<file path="src/rtl/mp_add_pkg.sv">
// ============================================================================
//  Module  : mp_add_pkg
//  Brief   : Shared types and constants for the byte-serial add sequencer.
//  Revision: 1.0  initial release
// ============================================================================
`default_nettype none

package mp_add_pkg;

    localparam int ADDER_W = 8;

    typedef enum logic [1:0] {
        IDLE = 2'd0,
        RUN  = 2'd1,
        DONE = 2'd2
    } state_t;

    // Byte index must reach NBYTES-1 and still fit for NBYTES=1.
    function automatic int idx_width(input int nbytes);
        return $clog2(nbytes) + 1;
    endfunction

endpackage

`default_nettype wire

</file>
<file path="src/rtl/mp_add_sequencer.sv">
// ============================================================================
//  Module  : mp_add_sequencer
//  Brief   : Byte-serial multi-precision add/sub controller for an external
//            8-bit adder; carry chains through a register, LSB byte first.
//  Revision: 1.0  initial release
// ============================================================================
`default_nettype none

module mp_add_sequencer
    import mp_add_pkg::*;
#(
    parameter int NBYTES = 4
) (
    input  logic                      clk,
    input  logic                      rst_n,
    input  logic                      req_valid,
    output logic                      req_ready,
    input  logic [ADDER_W*NBYTES-1:0] req_a,
    input  logic [ADDER_W*NBYTES-1:0] req_b,
    input  logic                      req_cin,
    input  logic                      req_sub,
    output logic                      rsp_valid,
    input  logic                      rsp_ready,
    output logic [ADDER_W*NBYTES-1:0] rsp_sum,
    output logic                      rsp_cout,
    output logic                      rsp_ovf,
    output logic [ADDER_W-1:0]        add_a,
    output logic [ADDER_W-1:0]        add_b,
    output logic                      add_cin,
    input  logic [ADDER_W-1:0]        add_sum,
    input  logic                      add_cout
);

    localparam int DATA_W = ADDER_W * NBYTES;
    localparam int IDX_W  = idx_width(NBYTES);
    localparam logic [IDX_W-1:0] LAST_IDX = IDX_W'(NBYTES - 1);

    state_t              state_q;
    state_t              state_d;
    logic [IDX_W-1:0]    idx_q;
    logic [DATA_W-1:0]   a_q;
    logic [DATA_W-1:0]   b_q;
    logic [DATA_W-1:0]   sum_q;
    logic                carry_q;
    logic                ovf_q;
    logic                live_q;
    logic                accept;
    logic                last_byte;
    logic [IDX_W+2:0]    byte_lsb;

    assign accept    = req_valid && req_ready;
    assign last_byte = (idx_q == LAST_IDX);
    assign byte_lsb  = {idx_q, 3'b000};

    always_ff @(posedge clk) begin
        if (!rst_n) begin
            state_q <= IDLE;
        end else begin
            state_q <= state_d;
        end
    end

    always_comb begin
        state_d = state_q;
        case (state_q)
            IDLE:    if (accept) state_d = RUN;
            RUN:     if (last_byte) state_d = DONE;
            DONE:    if (rsp_ready) state_d = IDLE;
            default: state_d = IDLE;
        endcase
    end

    // live_q keeps req_ready low for the reset edge itself, so it only rises
    // on the first edge after rst_n is released.
    always_comb begin
        req_ready = (state_q == IDLE) && live_q;
        rsp_valid = (state_q == DONE);
        add_a     = '0;
        add_b     = '0;
        add_cin   = 1'b0;
        if (state_q == RUN) begin
            add_a   = a_q[byte_lsb +: ADDER_W];
            add_b   = b_q[byte_lsb +: ADDER_W];
            add_cin = carry_q;
        end
    end

    always_ff @(posedge clk) begin
        if (!rst_n) begin
            idx_q   <= '0;
            a_q     <= '0;
            b_q     <= '0;
            sum_q   <= '0;
            carry_q <= 1'b0;
            ovf_q   <= 1'b0;
            live_q  <= 1'b0;
        end else begin
            live_q <= 1'b1;
            if (accept) begin
                a_q     <= req_a;
                b_q     <= req_sub ? ~req_b : req_b;
                carry_q <= req_cin;
                idx_q   <= '0;
                ovf_q   <= 1'b0;
            end else if (state_q == RUN) begin
                sum_q[byte_lsb +: ADDER_W] <= add_sum;
                carry_q                    <= add_cout;
                idx_q                      <= idx_q + 1'b1;
                if (last_byte) begin
                    ovf_q <= (a_q[DATA_W-1] == b_q[DATA_W-1]) &&
                             (add_sum[ADDER_W-1] != a_q[DATA_W-1]);
                end
            end
        end
    end

    assign rsp_sum  = sum_q;
    assign rsp_cout = carry_q;
    assign rsp_ovf  = ovf_q;

endmodule

`default_nettype wire

</file>
<file path="config.mk">
export PLATFORM = ihp-sg13g2
export DESIGN_NAME = mp_add_sequencer
export DESIGN_NICKNAME = d
export VERILOG_FILES = /design/src/rtl/mp_add_pkg.sv /design/src/rtl/mp_add_sequencer.sv
export SDC_FILE = /design/constraint.sdc
export NUM_CORES = 1
export LEC_CHECK = 0
export BUFFER_PORTS_ARGS = -buffer_cell sg13g2_buf_2
export CAP_MARGIN = 20
export CORE_MARGIN = 20
export CORE_UTILIZATION = 59
export CTS_CLUSTER_DIAMETER = 60
export DETAILED_ROUTE_END_ITERATION = 10
export PLACE_DENSITY = 0.87
export SYNTH_ARGS = -nofsm -noshare
export SYNTH_HDL_FRONTEND = slang
export SYNTH_SLANG_ARGS = --single-unit
</file>
<file path="constraint.sdc">
create_clock -name clk -period 2.3 [get_ports clk]
set_input_delay 0.575 -clock clk [delete_from_list [all_inputs] [get_ports clk]]
set_output_delay 0.575 -clock clk [all_outputs]
set_load 0.05 [all_outputs]
</file>
==> impl_summary.md, run 1 <==
Outcome
The final reports fail on fanout limit. The flow ran to the end, but the final reports show violations.

Clock network
The total setup buffers inserted after CTS is 0. For this design, the sink count on the clock tree is 104. After clock tree synthesis, the flow added hold-fix buffers numbering 0. After clock tree synthesis, the clock-pin slew on the worst setup and hold paths is 0.04 ns. TritonCTS built the clock tree. The H-tree was split into 4 levels. At the later pin of the worst-skew pair, clock insertion delay measures roughly 0.34 ns. The total CTS buffers is 17. The clock root buffer master is sg13g2_buf_4. The maximum root-to-sink buffer count is 2. The post-cts resize count is 0.

GRT
Entering global routing, the biggest net connects 17 pins. The number of global-route vias before repair is 4390. The initial antenna violation count is 0. The first global-routing pass estimated 29800 um of wire. Global routing consumed, over all layers together, 9.16% of the routing resources.

The residual overflow from global routing is 0.

Worst setup path
The depth of the worst register-to-register path is 7. The worst register-to-register path begins at idx_q[0]$_SDFFE_PP0P_. The maximum fanout along the worst path is 7.

The worst setup path is launched from a flip-flop. The end of the worst register-to-register path is rsp_sum[27]$_SDFFE_PN0P_. The critical path data arrival time is around 1.5 ns.

The reg-to-reg setup timing slack is between 0.5 and 0.6 ns. The critical path in this run is classified as reg2out. Data on the critical path is required at its endpoint by 1.73 ns.

The worst setup path is captured at an output pin.

Yosys
For this run, the number of Yosys warnings is 1. Counting distinct cell types in the post-synthesis netlist gives 29. The most used flip-flop cell after synthesis is sg13g2_dfrbpq_1. After synthesis, flip-flops and latches occupy 52.2% of the total area. Summed over its instances, the top area cell type makes up 52.2% of the synthesized netlist area. In this run, synthesis produced a sequential element count of 104. A synthesized cell averages 19.2 um2. Summing every instance area after synthesis gives 9760 um2. The synthesized netlist devotes 4.54% of its cell area to compound gates.

The post-synthesis share of cell area spent on and, or, nand and nor gates is 21.0%. In the post-synthesis netlist, the biggest area contributors are sg13g2_dfrbpq_1 (52%), sg13g2_mux4_1 (6.2%), sg13g2_mux2_1 (6.1%). The dominant combinational cell family by area after synthesis is simple AND/OR/NAND/NOR gates. The count of mapped cells out of synthesis is 507.

The biggest area contributor in the post-synthesis netlist is sg13g2_dfrbpq_1. After Yosys synthesis, XOR and XNOR cells account for under 10% of the synthesized area. Multiplexer cells account for 12.4% of the synthesized area.

STA
The remaining max-slew budget at the tightest pin is approximately 85%. For the final routed database, the setup TNS stands at 0 ns. Counting I/O delays and the setup requirement, the final critical path takes 2.07 ns. The max-slew violation count is 0. The setup skew after layout is 0.00408 ns. The final hold violation count is 0. Hold timing on the final database bottoms out at a slack of 0.293 ns. Setup violations remaining at the end of the flow were counted as 0.

The max-fanout violation count is 1. The slew at the pin closest to its max-slew limit is 0.378 ns. The peak clock frequency supported by timing is 484 MHz. Setup repair after global routing left no endpoint under its margin. The final cycle utilization of the critical path is 89.8%.

Route
Summing over every cut layer, the via total after detailed routing is 4154. In this run, the number of DRC markers left after iteration 0 of detailed routing was 193. The count of nets left with antenna violations once routing finished came out at 0.

Dividing the detail-routed wire length by the instance count gives 24.3 um. The number of design rule violations left after detail routing is 0. For this block, the routed nets add up to 19000 um of wire. After detailed routing, the number of vias per cell comes to roughly 5.3. The Metal2 routed wirelength after detailed routing is about 11000 um.

Routed signal wires occupy layers up through Metal4. The Metal4 routed wirelength is 376 um. The detailed-router iteration count before antenna repair is 4. The length of routed Metal3 wiring is 8000 um.

Die
The area enclosed by the die boundary is 28400 um2. The initial utilization of the core area, before any placement, comes to roughly 61%. The x dimension of the die is 169 um.

The floorplan step set the die height to 169 um. The area of the core is 16000 um2. The flow inserted 0 tap cells.

The count of boundary I/O pins is 132. The number of standard-cell rows in the floorplan is 33.

Final layout
Leaving out fill and tap cells, the most frequent cells in the layout are sg13g2_buf_2 (135), sg13g2_dfrbpq_1 (104), sg13g2_tiehi (104). From synthesis to final layout, the design area changed by 23.9%. Leaving out fill and tap cells, the most frequent cell in the layout is sg13g2_buf_2. The final-layout fill cell count is 687. The finished layout holds 779 standard cells, fillers aside.

The number of diodes is 0. The share of cells above drive strength 1 is 22.6%. After the last flow step, the layout net total stands at 852.

Placed design
The congestion estimate from routability-driven global placement came to 0.545. Summed over all nets, the half-perimeter wirelength after detailed placement is between 15000 and 20000 um. Including well taps, the total number of placed cells is around 750. Input and output buffers added on the ports amount to 131.

Hold path
The cell depth of the worst hold path is 2. For hold timing, the worst endpoint is rsp_sum[4]$_SDFFE_PN0P_. The launch point of the worst hold path is rsp_sum[4]$_SDFFE_PN0P_. The tightest min-delay check is of the reg2reg type.

Flow run
The max-capacitance violation count is 0.

Power and ir drop
Power spread over the standard cell area amounts to 325 nW/um2. VDD sags by at most 0.00494 V. For this design the static power due to leakage is roughly 320 nW.
-- through the flow --
stage               utilization [%]  setup WS [ns]  power (mW)  area, um2
finish                         75.6          0.234        3.93      12100
global placement               72.9          0.614        2.96      11700
CTS                            75.6          0.223        3.94      12100
floorplan                         -          0.800        2.86      10500
detailed placement             72.9          0.549        2.98      11700
global route                   75.6          0.160        4.04      12100
-- cell type report --
type | count | area [um2] | share of cell area, %
Clock buffer | 17 | 392 | 3.24
Clock inverter | 8 | 43.5 | 0.360
Inverter | 5 | 27.2 | 0.225
Multi-Input combinational cell | 356 | 4180 | 34.6
Sequential cell | 104 | 5090 | 42.1
Tie cell | 104 | 755 | 6.24
Timing Repair Buffer | 185 | 1590 | 13.2
-- registers in the layout (all words and copies together), names as in the netlist --
name,flops
idx_q,3
b_q,32
rsp_sum,32
a_q,32
rsp_ovf,1
rsp_cout,1
state_q,2
live_q,1
-- cells by family (layout without fill, tap and decap cells) --
group,after synthesis,in the layout
and+or+nand+nor,235,235
DFF,104,104
muxes,49,49
buffers and inverters,46,215
AOI/OAI and AO/OA,39,39
xor gates and xnor gates,33,33
other,1,104
-- per-layer routing --
| layer | track usage, % | vias up |
|---|---|---|
| Metal1 | - | 2217 |
| Metal2 | 24.4 | 1863 |
| Metal3 | 13.6 | 74 |
| Metal4 | 0 | 0 |
| Metal5 | 0 | - |
-- power breakdown --
group / switching (mW) / internal (mW)
Combinational: 0.196 / 0.186
Clock: 0.436 / 0.536
Sequential: 0.0313 / 2.54
Total: 0.663 / 3.26
-- cell usage after synthesis (2+ instances only) --
library cell     number
sg13g2_dfrbpq_1     104
sg13g2_and2_1        51
sg13g2_nor2_1        37
sg13g2_nor2b_1       36
sg13g2_nor3_1        36
sg13g2_mux2_1        33
sg13g2_xor2_1        32
sg13g2_nand2_1       31
sg13g2_nand2b_1      25
sg13g2_buf_1         21
sg13g2_a21oi_2       16
sg13g2_mux4_1        16
sg13g2_a21oi_1       12
sg13g2_buf_2         12
sg13g2_nand3_1       10
sg13g2_o21ai_1       10
sg13g2_inv_1          5
sg13g2_buf_8          4
sg13g2_buf_4          3
sg13g2_nand2_2        3
sg13g2_nor4_2         2
-- worst max-delay path by stage --
stage,start,end,slack [ns],depth (start not counted)
finish,idx_q[0]$_SDFFE_PP0P_,add_b[7],0.23,4
global placement,idx_q[0]$_SDFFE_PP0P_,add_b[6],0.61,4
CTS,idx_q[0]$_SDFFE_PP0P_,add_b[7],0.22,4
global route,idx_q[0]$_SDFFE_PP0P_,add_b[7],0.16,4
detailed placement,idx_q[0]$_SDFFE_PP0P_,rsp_sum[27]$_SDFFE_PN0P_,0.55,7
floorplan,idx_q[0]$_SDFFE_PP0P_,add_a[5],0.80,5
-- critical path, stage by stage, from the launching register on --
cell and delay [ns]:
sg13g2_dfrbpq_1 0.38, sg13g2_buf_2 0.28, sg13g2_mux4_1 0.28, sg13g2_and2_1 0.08, sg13g2_buf_2 0.13
Power figures use the tool's default switching activity.
==> inputs of run 2 (changes only) <==
BUFFER_PORTS_ARGS = unset   (was -buffer_cell sg13g2_buf_2)
CORE_UTILIZATION = 61   (was 59)
DONT_BUFFER_PORTS = 1   (was unset)
PLACE_DENSITY = unset   (was 0.87)
PLACE_DENSITY_LB_ADDON = 0.08   (was unset)
==> impl_summary.md, run 2 (synthesis gave the netlist of run 1 again) <==
Outcome
The flow ran to the end, but the final reports show violations. The final reports fail on fanout limit.

Worst setup path
Data arrives at the worst endpoint at 1.42 ns. On the critical path, the stage with the largest delay is an instance of sg13g2_dfrbpq_1. Data on the critical path is required at its endpoint by 1.73 ns. In this design, the largest share of critical-path delay is due to flip-flops.

The reg-to-reg setup timing slack is 0.56 ns. Walking the worst path, the cells encountered are buf_1 -> mux4_1 -> and2_1. Measured in cells, the most critical reg-to-reg path has a length of 7.

The worst setup path is of the reg2out kind. The critical path buffer and inverter count is 1. The capturing element type of the critical path is an output pin. The endpoint identified for the worst register-to-register timing path is rsp_sum[26]$_SDFFE_PN0P_. The maximum fanout along the worst path is 7.

In this run the critical register-to-register path is launched from idx_q[1]$_SDFFE_PP0P_. The critical path launch point type is a flip-flop. The largest single stage delay on the critical path is 0.31 ns.

GRT
The first global-routing pass estimated 27400 um of wire. The initial antenna violation count is 0. The number of global-route vias before repair is ~3800. The maximum number of pins on one net before global-route repair is 52. Across every metal layer, demand over resource in global routing totals 8.78%. The residual overflow from global routing is 0.

Route
The total length of routed wires is 17700 um. The Metal4 routed wirelength is 166 um. The length of routed Metal3 wiring is 7600 um. For this block, wires on Metal2 add up to 9970 um.

The detailed-router iteration count before antenna repair is 4. The number of nets with antenna violations after detailed routing is 0. In the routed layout, each cell is associated on average with a via count of 5.67. The number of design rule violations left after detail routing is 0.

After the first detailed-routing iteration, the DRC count stood at 198. Dividing the detail-routed wire length by the instance count gives ~28 um. For this block, the via count after detailed routing is 3599.

Final layout
Cells with a size suffix above 1 make up 6.77% of the layout. The finished cells cover 10800 um2. The area growth from synthesis to layout is 10.8%.

The number of nets in the finished design is approximately 710. Leaving out fill and tap cells, the most frequent cells in the layout are sg13g2_dfrbpq_1 (104), sg13g2_tiehi (104), sg13g2_and2_1 (51). The number of diodes is 0. After filler insertion, the fill cell instance count of the layout stands at 708.

Clock network
The clock passes through at most 2 buffers. After clock tree synthesis, the clock-pin slew on the worst setup and hold paths is 0.04 ns. After clock tree synthesis, the flow added hold-fix buffers numbering 0. The clock root buffer master is sg13g2_buf_4. The total CTS buffers is 17. The post-cts resize count is 0. The TritonCTS clock tree is done.

The CTS H-tree depth is 4. Post-CTS timing repair inserted 0 buffers for setup. The clock latency on the worst-skew pair is 0.34 ns. The clock drives 104 sinks.

STA
The final cycle utilization of the critical path is 86.8%. The slew at the pin closest to its max-slew limit is slightly above 0.5 ns. Across the routed clock network, the largest skew measured is roughly 0.0045 ns. The worst path in the final design needs a cycle of about 2 ns, including I/O delays and setup. The peak clock frequency supported by timing is about 500 MHz. The remaining max-slew budget at the tightest pin is 79.8%.

Setup repair after global routing left no endpoint under its margin. The max-slew violation count is 0. Setup violations remaining at the end of the flow were counted as 0. The final hold violation count came to 0. The setup TNS is 0 ns.

The max-fanout violation count is 1.

Die
Once the floorplan was initialized, standard cells occupied between 60% and 70% of the core. The floorplan has 32 rows. The die covers ~28000 um2. The inserted tap cell count is 0. From left edge to right edge, the die measures 166 um. The area of the core is roughly 15000 um2. The count of boundary I/O pins is 132.

The die is roughly 170 um tall.

Power and ir drop
Sequential cells account for 67.6% of the total power. The net switching power is 0.617 mW. In this run the static leakage power is 331 nW. Net switching is 16.1% of the power.

IR analysis of the VDD net gives a maximum drop of 0.00735 V. Per report_power, the combinational group accounts for 7.2% of the total. The clock group share of total power is 25.2%. The internal power summed over all cells is 3.22 mW. The total power density per cell area is between 300 and 400 nW/um2.

Flow run
The max-capacitance violation count is 0.

Hold path
The path with the worst hold slack has its endpoint at live_q$_DFF_P_. The tightest min-delay check is of the in2reg type. The cell depth of the worst hold path is 0. The worst hold path begins at rst_n.

Placed design
The count of buffers added on input and output ports is 0. Summing all placed instances gives a cell area of 10400 um2. The final weighted congestion of routability-driven global placement is 0.567. Summed over all nets, the half-perimeter wirelength after detailed placement is 14200 um.
## run 2: per-layer routing
| layer | GRT usage (%) | vias to the layer above | share of wire [%] |
|---|---|---|---|
| Metal1 | - | 1922 | - |
| Metal2 | 23.0 | 1634 | 56 |
| Metal3 | 13.2 | 43 | 43 |
| Metal4 | 0.113 | 0 | 0.94 |
| Metal5 | 0 | - | 0 |
## run 2: per-stage QoR
stage / power, mW / instances / setup slack, ns / utilization (%) / hold WS (ns)
floorplan: 2.86 / 610 / 0.800 / - / 0.275
global placement: 2.88 / 610 / 0.634 / 67.9 / 0.293
detailed placement: 2.89 / 610 / 0.557 / 67.9 / 0.298
CTS: 3.86 / 635 / 0.268 / 70.8 / 0.279
global route: 3.95 / 635 / 0.197 / 70.8 / 0.255
finish: 3.84 / 635 / 0.304 / 70.8 / 0.269
## run 2: worst max-delay path by stage
| stage | from | end | slack (ns) | cells after the start |
|---|---|---|---|---|
| floorplan | idx_q[0]$_SDFFE_PP0P_ | add_a[5] | 0.80 | 5 |
| global placement | idx_q[1]$_SDFFE_PP0P_ | rsp_sum[26]$_SDFFE_PN0P_ | 0.63 | 7 |
| detailed placement | idx_q[1]$_SDFFE_PP0P_ | rsp_sum[26]$_SDFFE_PN0P_ | 0.56 | 7 |
| CTS | idx_q[1]$_SDFFE_PP0P_ | add_b[5] | 0.27 | 3 |
| global route | idx_q[1]$_SDFFE_PP0P_ | add_b[5] | 0.20 | 3 |
| finish | idx_q[1]$_SDFFE_PP0P_ | add_b[5] | 0.30 | 3 |
## run 2: worst reg2reg max path, stage by stage (launching register included)
cell	delay (ns)
sg13g2_dfrbpq_1	0.31
sg13g2_buf_1	0.28
sg13g2_buf_1	0.18
sg13g2_nand2_1	0.12
sg13g2_nor3_1	0.33
sg13g2_buf_1	0.22
sg13g2_nand2b_1	0.10
sg13g2_a21oi_1	0.08
## run 2: power groups by stage
stage / logic (mW) / clock network (mW) / registers, mW
final: 0.276 / 0.968 / 2.59
after global routing: 0.303 / 1.05 / 2.60
after CTS: 0.274 / 0.990 / 2.59
after detailed placement: 0.272 / 0 / 2.62
after global placement: 0.267 / 0 / 2.62
after floorplan: 0.257 / 0 / 2.60
## run 2: cell type report
class	count	area, um2	share of cell area, %
Sequential cell	104	5090	47.1
Multi-Input combinational cell	356	4180	38.7
Tie cell	104	755	6.98
Clock buffer	17	392	3.63
Timing Repair Buffer	41	314	2.90
Clock inverter	8	43.5	0.403
Inverter	5	27.2	0.252
==> inputs of run 3 (changes only) <==
CORE_UTILIZATION = 55   (was 61)
SETUP_SLACK_MARGIN = 0.3   (was unset)
==> impl_summary.md, run 3 (synthesis gave the netlist of run 1 again) <==
Worst setup path
By startpoint and endpoint, the worst setup path is classified as reg2out. STA classifies the critical path startpoint as a flip-flop. The capturing element type of the critical path is an output pin. Along the worst path, the maximum fanout reaches 8. The required time reported for the critical path endpoint is 1.73 ns. At the worst endpoint, the arrival time is 1.34 ns.

Route
Detailed routing inserted a total of 3507 vias. For this block, the routed nets add up to 17700 um of wire. The highest layer used for signal routing is Metal4. The number of design rule violations left after detail routing is 0. Before antenna repair, the detailed router went through 4 iterations. The number of DRC markers in iteration 0 is between 80 and 90.

Detailed routing placed a total of between 8000 and 9000 um of wire on Metal3. For this block, wires on Metal2 add up to 9570 um. Dividing the detail-routed wire length by the instance count gives about 28 um.

The routed via count divided by cell count is 5.52. The number of nets with antenna violations after detailed routing is 0. The Metal4 routed wirelength is 81 um.

Flow run
The tool flagged a number of max-cap violations equal to 0.

STA
The final cycle utilization of the critical path is 83.1%. The max-slew violation count is 0. Setup violations remaining at the end of the flow were counted as 0. Headroom to the max-slew limit came out at 78.4%.

In the final timing run, aggregate negative setup slack is 0 ns. Setup repair after global routing could not meet its margin everywhere. The worst path needs about 1.9 ns of the cycle, external delays included. The max-fanout violation count came to 1. The setup skew after layout is 0.00394 ns. The final hold violation count is 0. The peak clock frequency supported by timing is 523 MHz. At the pin with the least slew margin, the transition time is 0.542 ns.

Clock network
The H-tree generated during clock tree synthesis spans 4 levels. The TritonCTS clock tree is done. In this run, CTS created clock tree buffers numbering 17. Clock tree synthesis found a total of 104 sinks. The clock latency on the worst-skew pair is 0.33 ns. The clock passes through at most 2 buffers.

The clock root buffer master is sg13g2_buf_4. After clock tree synthesis, the clock-pin slew on the worst setup and hold paths is 0.04 ns.

Power and ir drop
For this design the total switching power over the nets is 0.620 mW. The clock group share of total power is 25.4%. The worst supply voltage drop on vdd is 0.00402 V. The combinational share of power is 7.2%. The relative contribution of sequential cells to total power is 67.5%. The switching part of the total power is 16.2%. The static leakage power is 439 nW. Power spread over the standard cell area amounts to 355 nW/um2. The internal portion of the total power is around 3.2 mW.

GRT
The residual overflow from global routing is 0. Global routing consumed, over all layers together, approximately 8% of the routing resources. The first global-routing pass estimated 27000 um of wire.

The initial antenna violation count was 0. The number of global-route vias before repair is 3807. Entering global routing, the biggest net connects 52 pins.

Die
In this run the vertical extent of the chip is 173 um. The x dimension of the die is 173 um. The area enclosed by the die boundary is 30000 um2. Across the placement rows, the number of tap cells is 0. The area of the core is 17100 um2. The floorplan has 34 rows.

The initial utilization of the core area, before any placement, comes to a little under three fifths. The count of boundary I/O pins is 132.

Placed design
The count of buffers inserted at the top-level ports is 0. The cell count after placement is 610. The final weighted congestion of routability-driven global placement is 0.556.

Summed over all nets, the half-perimeter wirelength after detailed placement is 14300 um.

Final layout
The repair_antennas step left the layout with diodes totalling 0. Across the whole layout, storage elements account for ~5000 um2. In the layout the commonest cells are sg13g2_dfrbpq_1 (104), sg13g2_tiehi (104), sg13g2_and2_1 (39). Cells with a size suffix above 1 make up 8.66% of the layout. Compared with the post-synthesis result, the final layout area differs by 10.9%.

The final-layout fill cell count is a little under 900. The final layout contains approximately 700 nets. The count of cells in the finished layout, fillers not included, comes to 635. Summing all multi-input logic gate instances after layout gives between 4000 and 5000 um2.

Outcome
The final reports fail on fanout limit. The flow ran to the end, but the final reports show violations.

Hold path
The path category of the worst min-delay check is in2reg.
run 3: layout make-up:
type / instances / area share, %
multi-input cells: 356 / 38.9
clock buffers: 17 / 3.62
inverters: 5 / 0.252
clock inverters: 8 / 0.402
flip-flops and latches: 104 / 47.1
tie cells: 104 / 6.98
repair buffers: 41 / 2.80
run 3: worst paths after layout:
check,slack [ns],cells after the start,from,end
worst max register to register,0.81,7,idx_q[1]$_SDFFE_PP0P_,rsp_sum[19]$_SDFFE_PN0P_
worst max-delay path,0.39,4,state_q[1]$_SDFFE_PN0P_,add_a[5]
worst min-delay path,0.28,0,rst_n,live_q$_DFF_P_
worst min register to register,0.31,2,b_q[17]$_SDFFE_PN0P_,b_q[17]$_SDFFE_PN0P_
run 3: metrics by stage:
stage          setup slack, ns  total power [mW]  hold slack (ns)  util [%]  cell area [um2]
2_1_floorplan            0.800              2.86            0.275         -            10500
3_3_place_gp             0.699              2.88            0.287      60.6            10400
3_5_place_dp             0.673              2.89            0.301      60.6            10400
4_1_cts                  0.308              3.87            0.286      63.2            10800
5_1_grt                  0.265              3.96            0.258      63.3            10800
6_report                 0.388              3.84            0.275      63.3            10800
run 3: power by group through the flow:
stage	clock, mW	sequential [mW]	combinational (mW)
after global routing	1.06	2.59	0.303
after detailed placement	0	2.62	0.271
after CTS	1.00	2.59	0.273
after global placement	0	2.62	0.267
final	0.974	2.59	0.275
after floorplan	0	2.60	0.257
run 3: worst max-delay path: stages (launching register included):
cell and delay (ns):
sg13g2_dfrbpq_1 0.20, sg13g2_nand2b_2 0.18, sg13g2_nor2_2 0.17, sg13g2_buf_1 0.19, sg13g2_and2_1 0.26
run 3: what timing repair did:
action / in CTS / in global routing
gates resized for setup: 0 / 14
hold buffers: 0 / 0
setup buffers: 0 / 0
setup endpoints to repair: 0 / 15
run 3: routing by layer:
layer	GRT usage [%]	up-vias
Metal3	13.0	18
Metal1	-	1931
Metal5	0	-
Metal4	0	0
Metal2	19.8	1558
